==> src/rtl/bram_accumulator.sv <==
// Single-port block RAM with a read-accumulate datapath: each enabled read returns the word and adds it into sum.
// Define ACC_SAT_EN to saturate the accumulator at all-ones instead of wrapping modulo 2**DATA_W.
module bram_accumulator #(
  parameter int DATA_W = 8,
  parameter int ADDR_W = 4
) (
  input  logic              clk,
  input  logic              rst,
  input  logic              enable,
  input  logic              write_en,
  input  logic [ADDR_W-1:0] addr,
  input  logic [DATA_W-1:0] data_in,
  output logic [DATA_W-1:0] data_out,
  output logic [DATA_W-1:0] sum,
  output logic              c_out
);

  localparam int DEPTH = 2 ** ADDR_W;

  logic [DATA_W-1:0] mem [DEPTH];
  logic [DATA_W-1:0] rd_word;
  logic [DATA_W:0]   acc_p0;
  logic              wr_p0;
  logic              rd_p0;

  // Carry-extended accumulate; in the saturating build an overflow (or an
  // already-saturated accumulator) pins the result at all-ones with carry set.
  function automatic logic [DATA_W:0] acc_next(
    input logic [DATA_W-1:0] acc,
    input logic [DATA_W-1:0] word,
    input logic              carry_prev
  );
    logic [DATA_W:0] raw;
    raw = {1'b0, acc} + {1'b0, word};
`ifdef ACC_SAT_EN
    if (raw[DATA_W] || carry_prev)
      raw = {1'b1, {DATA_W{1'b1}}};
`else
    if (carry_prev) raw = raw;
`endif
    return raw;
  endfunction

  assign rd_word = mem[addr];
  assign wr_p0   = enable && write_en && !rst;
  assign rd_p0   = enable && !write_en;
  assign acc_p0  = acc_next(sum, rd_word, c_out);

  // Stage p0 -> registered outputs; memory is never cleared by rst.
  always_ff @(posedge clk) begin
    if (wr_p0)
      mem[addr] <= data_in;
  end

  always_ff @(posedge clk) begin
    if (rst) begin
      data_out <= '0;
      sum      <= '0;
      c_out    <= 1'b0;
    end else if (rd_p0) begin
      data_out <= rd_word;
      sum      <= acc_p0[DATA_W-1:0];
      c_out    <= acc_p0[DATA_W];
    end
  end

endmodule

==> config.mk <==
export PLATFORM = asap7
export DESIGN_NAME = bram_accumulator
export DESIGN_NICKNAME = d
export VERILOG_FILES = /design/src/rtl/bram_accumulator.sv
export SDC_FILE = /design/constraint.sdc
export NUM_CORES = 1
export LEC_CHECK = 0
export ABC_AREA = 1
export BUFFER_PORTS_ARGS = -buffer_cell BUFx2_ASAP7_75t_R
export CAP_MARGIN = 20
export CORE_ASPECT_RATIO = 1.2
export CORE_MARGIN = 2
export CORE_UTILIZATION = 50
export CORNER = BC
export DETAILED_ROUTE_END_ITERATION = 12
export PLACE_DENSITY = 0.69
export SYNTH_ARGS = -nofsm -noshare
export SYNTH_HDL_FRONTEND = slang
export SYNTH_SLANG_ARGS = --single-unit
==> constraint.sdc <==
# times in ps, capacitances in fF
create_clock -name clk -period 270 [get_ports clk]
set_input_delay 27 -clock clk [delete_from_list [all_inputs] [get_ports clk]]
set_output_delay 27 -clock clk [all_outputs]
set_load 5 [all_outputs]
==> impl_metrics.env, run 1 <==
export IMPL_status="complete, no violations"
export IMPL_crit_type="reg2reg"
export IMPL_yosysWarnings=1
export IMPL_ys_seq_area_frac=0.378
export IMPL_cts_max_path_buffers=2
export IMPL_combPwrFrac=0.218
export IMPL_relSlewSlack=0.553
export IMPL_boundaryPins=33
export IMPL_fmax_mhz=4590
export IMPL_final_common_cell="NAND2x1"
export IMPL_rows=60
export IMPL_vias_per_cell=6.62
export IMPL_postSynthAreaPerCell_um2=0.123
export IMPL_ys_types=30
export IMPL_grt_use_total=0.0784
export IMPL_die_area_um2=360
export IMPL_maxCapViolCount=0
export IMPL_cts_made_buffers=17
export IMPL_gr_total_overflow=0
export IMPL_worst_pin_slew_ps=143
export IMPL_nFillCells=1227
export IMPL_path_cells="NOR2x1 > OAI21x1 > AOI21x1 > NOR2x1 > NAND2x1 > XOR2x2 > BUFx3 > NOR2x2 > NAND2x1 > NOR2x1 > OAI21x1 > NAND2x1 > AOI21x1"
export IMPL_timing_final_max_slew_violations=0
export IMPL_clock_sinks=145
export IMPL_diodes=0
export IMPL_power_frac_seq=0.456
export IMPL_gp_congestion=0.603
export IMPL_route_detailed_drc=0
export IMPL_area_growth_pct=11.2
export IMPL_path_clk_slew_ps=14
export IMPL_ys_ff_latch=145
export IMPL_grt_max_degree=31
export IMPL_insertion_delay_ps=63
export IMPL_synth_fp_nets=922
export IMPL_leakagePower_nw=79.4
export IMPL_h_tree_depth=4
export IMPL_via_count=7312
export IMPL_dpl_hpwl_um=1670
export IMPL_async_reset_ff_frac=0
export IMPL_switchingPower_mw=0.666
export IMPL_m3_length_um=1130
export IMPL_synth_top_cell_by_area="DFFHQNx1"
export IMPL_netlist_instances=906
export IMPL_fin_crit_sh=0.806
export IMPL_drt_wl_total_um=2240
export IMPL_layout_drive_gt1_share=0.262
export IMPL_hold_viol_final=0
export IMPL_die_width_um=17.6
export IMPL_port_buffers=32
export IMPL_crit_path_top_delay_cell="DFFHQNx1"
export IMPL_clkPwrFrac=0.325
export IMPL_cp_required_ps=320
export IMPL_syn_cell_area_um2=112
export IMPL_vdd_drop_max_uv=5820
export IMPL_layout_common_cells="NAND2x1 (164), DFFHQNx1 (145), NOR2x1 (144), OA21x2 (100), INVx1 (95)"
export IMPL_final_nets=991
export IMPL_critPathMaxStageDelay_ps=42
export IMPL_yosys_most_used_dff="DFFHQNx1"
export IMPL_cp_arrival_ps=268
export IMPL_wl_per_cell_um=2.03
export IMPL_wl_m4_um=153
export IMPL_grt_pass1_vias=6813
export IMPL_core_area_um2=220
export IMPL_swShare=0.289
export IMPL_fin_crit_ps=218
export IMPL_fin_skew_ps=4.29
export IMPL_synth_area_top_cells="DFFHQNx1 (38%), NAND2x1 (13%), NOR2x1 (11%), OA21x2 (9.1%), OAI21x1 (5.8%)"
export IMPL_crit_fanout=3
export IMPL_hold_path_class="in2reg"
export IMPL_rsz0062_at_grt="false"
export IMPL_startpoint_type="flip-flop"
export IMPL_internal_power_mw=1.64
export IMPL_p_per_area_nw_per_um2=18500
export IMPL_grt_pass1_wl_um=3570
export IMPL_ant_nets=0
export IMPL_final_util=0.566
export IMPL_dr_pass1_iters=4
export IMPL_setup_viol=0
export IMPL_cts_tree="built"
export IMPL_cts_root_buffer="BUFx4"
export IMPL_setup_tns_ps=0
export IMPL_drt_iter0_markers=96
export IMPL_yosysTopAreaCellShare=0.378
export IMPL_initial_utilization=0.509
export IMPL_wl_m2_um=916
export IMPL_die_height_um=20.4
export IMPL_endpoint_kind="flip-flop"
[worst max-delay path: cells and delay by family, from the launching register on]
kind	cells	cell delay (ps)
and+or+nand+nor	7	79
buffers and inverters	1	14
DFF	1	42
xor gates and xnor gates	1	28
AOI/OAI and AO/OA	4	40
[state kept, by name, indices dropped and copies added (netlist names)]
| signal | cells |
|---|---|
| c_out | 1 |
| sum | 8 |
| mem | 128 |
| data_out | 8 |
[cells in the mapped netlist (5+ instances only)]
cell      count
NAND2x1     164
OA21x2      100
BUFx2        31
NAND3x1       8
NAND2x2       5
INVx1        95
NOR2x1      144
AO21x1       58
DFFHQNx1    145
XOR2x2        8
OAI21x1      56
AND2x2        7
NOR2x2        5
AOI21x1      44
[worst paths after layout]
path	from	endpoint	slack, ps	depth (start not counted)
max	mem[0][2]$_DFFE_PP_	sum[6]$_SDFFE_PP0P_	52	13
max reg2reg	mem[0][2]$_DFFE_PP_	sum[6]$_SDFFE_PP0P_	52	13
min	enable	data_out[5]$_SDFFE_PP0P_	5	3
min reg2reg	mem[5][7]$_DFFE_PP_	mem[5][7]$_DFFE_PP_	45	2
[per-stage QoR]
| step | cell area (µm²) | hold slack, ps | setup WS (ps) | instances | power, mW |
|---|---|---|---|---|---|
| 6_report | 124 | 5.12 | 52.3 | 1105 | 2.30 |
| 5_1_grt | 124 | 2.80 | 42.0 | 1105 | 2.37 |
| 4_1_cts | 124 | 0.894 | 54.5 | 1104 | 2.31 |
| 3_5_place_dp | 119 | 44.5 | 3.82 | 1064 | 1.58 |
| 3_3_place_gp | 119 | 44.1 | 5.20 | 1064 | 1.57 |
| 2_1_floorplan | 112 | 31.8 | 26.9 | 906 | 1.50 |
[layer usage]
layer / share of wire / GRT usage
M2: 0.41 / 0.181
M3: 0.50 / 0.162
M4: 0.068 / 0.0175
M5: 0.020 / 0.0191
M6: 0 / 0
M7: 0 / 0
[timing repair]
action	4_1_cts	5_1_grt
endpoints found under the hold margin	77	2
hold buffers	11	1
resized for setup	0	0
setup buffers	0	0
[cells by family (layout without fill, tap and decap cells)]
family                   after synthesis  count (layout)  share of synthesized area
buffers and inverters                142             221                     0.0755
AO/OA/AOI/OAI                        266             266                      0.251
adder cells (fa/ha/maj)                2               2                    0.00235
flip-flops                           145             145                      0.378
XOR/XNOR                               9               9                     0.0130
AND/OR/NAND/NOR                      342             342                      0.280
[cell type report]
cell class	count	area [µm²]	share of cell area
Tap cell	120	3.50	0.0282
Timing Repair Buffer	93	8.43	0.0678
Sequential cell	145	42.3	0.340
Multi-Input combinational cell	619	61.1	0.491
Clock inverter	9	0.714	0.00575
Inverter	99	4.40	0.0354
Clock buffer	20	3.91	0.0314
[power by group through the flow]
stage                     Clock (mW)  Combinational [mW]  Sequential (mW)
after CTS                      0.757               0.504             1.05
final                          0.750               0.503             1.05
after global placement             0               0.496             1.08
after global routing           0.782               0.527             1.06
after floorplan                    0               0.434             1.07
after detailed placement           0               0.499             1.08
Power figures use the tool's default switching activity.
==> inputs of run 2 (changes only) <==
- clock period: 270 -> 220 ps (I/O delays scaled with it)
==> run 2 against run 1 <==
Against the previous run:
- routed wire length decreased by 0.36%
- via count increased by 3.8%
- clock power increased by 60%
- worst hold slack got worse by 1.1 ps
- cell area increased by 6.3%
- register-to-register slack got worse by 45 ps
- sequential share of layout area decreased by 2.0 points
- critical path depth unchanged
- die area unchanged
- critical endpoint unchanged
- highest routed layer unchanged
==> impl_metrics.env, run 2 (same netlist as run 1, synthesis figures left out) <==
export IMPL_initial_utilization=0.509
export IMPL_clock_sinks=145
export IMPL_gp_congestion=0.581
export IMPL_grt_pass1_wl_um=3570
export IMPL_hold_viol_final=0
export IMPL_die_width_um=17.6
export IMPL_crit_buf_inv=1
export IMPL_cts_max_path_buffers=2
export IMPL_whs_ps=4.02
export IMPL_dr_pass1_iters=5
export IMPL_final_nets=1052
export IMPL_largest_reg_flops=128
export IMPL_diodes=0
export IMPL_final_common_cell="NAND2x1"
export IMPL_rows=60
export IMPL_top_regs="mem x128, data_out x8, sum x8"
export IMPL_drt_wl_total_um=2230
export IMPL_core_area_um2=220
export IMPL_final_cell_area_um2=132
export IMPL_endpoint_kind="flip-flop"
export IMPL_via_count=7587
export IMPL_area_growth_pct=18.2
export IMPL_rsz0062_at_grt="false"
export IMPL_setup_tns_ps=0
export IMPL_dpl_hpwl_um=1690
export IMPL_leakagePower_nw=87.6
export IMPL_crit_fanout=3
export IMPL_setup_viol=0
export IMPL_finalPower_mw=3.16
export IMPL_fin_skew_ps=3.76
export IMPL_die_area_um2=360
export IMPL_h_tree_depth=4
export IMPL_port_buffers=32
export IMPL_path_clk_slew_ps=13
export IMPL_cts_made_buffers=17
export IMPL_maxCapViolCount=0
export IMPL_crit_path_top_delay_cell="DFFHQNx1"
export IMPL_p_per_area_nw_per_um2=23900
export IMPL_insertion_delay_ps=63
export IMPL_status="complete, no violations"
export IMPL_cp_top_family="simple AND/OR/NAND/NOR gates"
export IMPL_path_cells="NOR2x1 > OAI21x1 > AOI21x1 > NOR2x1 > NAND2x1 > XOR2x2 > BUFx3 > NOR2x2 > NAND2x1 > NOR2x1 > OAI21x1 > NAND2x1 > AOI21x1"
export IMPL_layout_common_cells="NAND2x1 (162), DFFHQNx1 (145), NOR2x1 (140), OA21x2 (100), INVx1 (95)"
export IMPL_timing_final_max_slew_violations=0
export IMPL_wl_per_cell_um=1.91
export IMPL_hold_path_class="in2reg"
export IMPL_crit_type="reg2reg"
export IMPL_placed_cell_area_um2=124
export IMPL_gr_total_overflow=0
export IMPL_ant_nets=0
export IMPL_vdd_drop_max_uv=7460
export IMPL_die_height_um=20.4
export IMPL_critPathMaxStageDelay_ps=43
export IMPL_worst_pin_slew_ps=112
export IMPL_grt_max_degree=21
export IMPL_vias_per_cell=6.49
export IMPL_fin_crit_ps=213
export IMPL_cts_tree="built"
export IMPL_postCtsResizedCells=0
export IMPL_startpoint_type="flip-flop"
export IMPL_cts_root_buffer="BUFx4"
export IMPL_regMostFlops="mem"
export IMPL_relSlewSlack=0.651
export IMPL_grt_use_total=0.0783
export IMPL_fin_crit_sh=0.967
export IMPL_regToRegSetupSlack_ps=7
export IMPL_cp_required_ps=272
export IMPL_cp_arrival_ps=265
export IMPL_drt_iter0_markers=106
export IMPL_grt_pass1_vias=7000
export IMPL_boundaryPins=33
export IMPL_final_util=0.602
export IMPL_fmax_mhz=4700
export IMPL_route_detailed_drc=0
export IMPL_layout_drive_gt1_share=0.313
==> run 2: changes by cell type in the layout (fill, tap and decap cells not counted), sizes merged <==
cell  change
BUF      +67
INV       -3
==> run 2: what timing repair did <==
item / CTS / global route
endpoints found under the hold margin: 91 / 0
setup buffers: 0 / 8
endpoints found under the setup margin: 0 / 4
hold buffers: 14 / 0
==> run 2: worst min-delay path, stage by stage <==
cell and delay, ps:
BUFx2 10, BUFx2 12, BUFx2 15, OA21x2 17
==> run 2: layer usage <==
metal	track usage	up-vias	routed length [µm]
M7	0	-	0
M3	0.167	294	1150
M1	-	3138	-
M6	0	0	0
M4	0.0203	24	157
M2	0.176	4131	899
M5	0.0141	0	27
==> run 2: stage by stage <==
step	setup slack [ps]	cells
floorplan	-15.3	906
global placement	-32.9	1115
detailed placement	-33.3	1115
CTS	6.55	1161
global route	0.0875	1169
finish	7.25	1169
==> run 2: area by class of cell <==
type | instances | area (µm²)
fill | 1222 | 87.5
multi-input combinational | 619 | 61.4
sequential | 145 | 42.3
timing repair buffer | 154 | 14.1
clock buffer | 26 | 5.80
inverter | 99 | 4.42
tap | 120 | 3.50
clock inverter | 6 | 0.569
==> run 2: path summary, 6_finish.rpt <==
| path | start | endpoint | cells past startpoint |
|---|---|---|---|
| setup / recovery | mem[12][2]$_DFFE_PP_ | sum[6]$_SDFFE_PP0P_ | 13 |
| hold / removal | data_in[7] | mem[0][7]$_DFFE_PP_ | 4 |
| setup reg to reg | mem[12][2]$_DFFE_PP_ | sum[6]$_SDFFE_PP0P_ | 13 |
| hold reg to reg | mem[8][7]$_DFFE_PP_ | mem[8][7]$_DFFE_PP_ | 2 |
==> run 2: report_power, final <==
group / total, mW / switching (mW) / internal [mW]
Sequential: 1.29 / 0.0874 / 1.20
Combinational: 0.670 / 0.338 / 0.331
Clock: 1.20 / 0.429 / 0.767
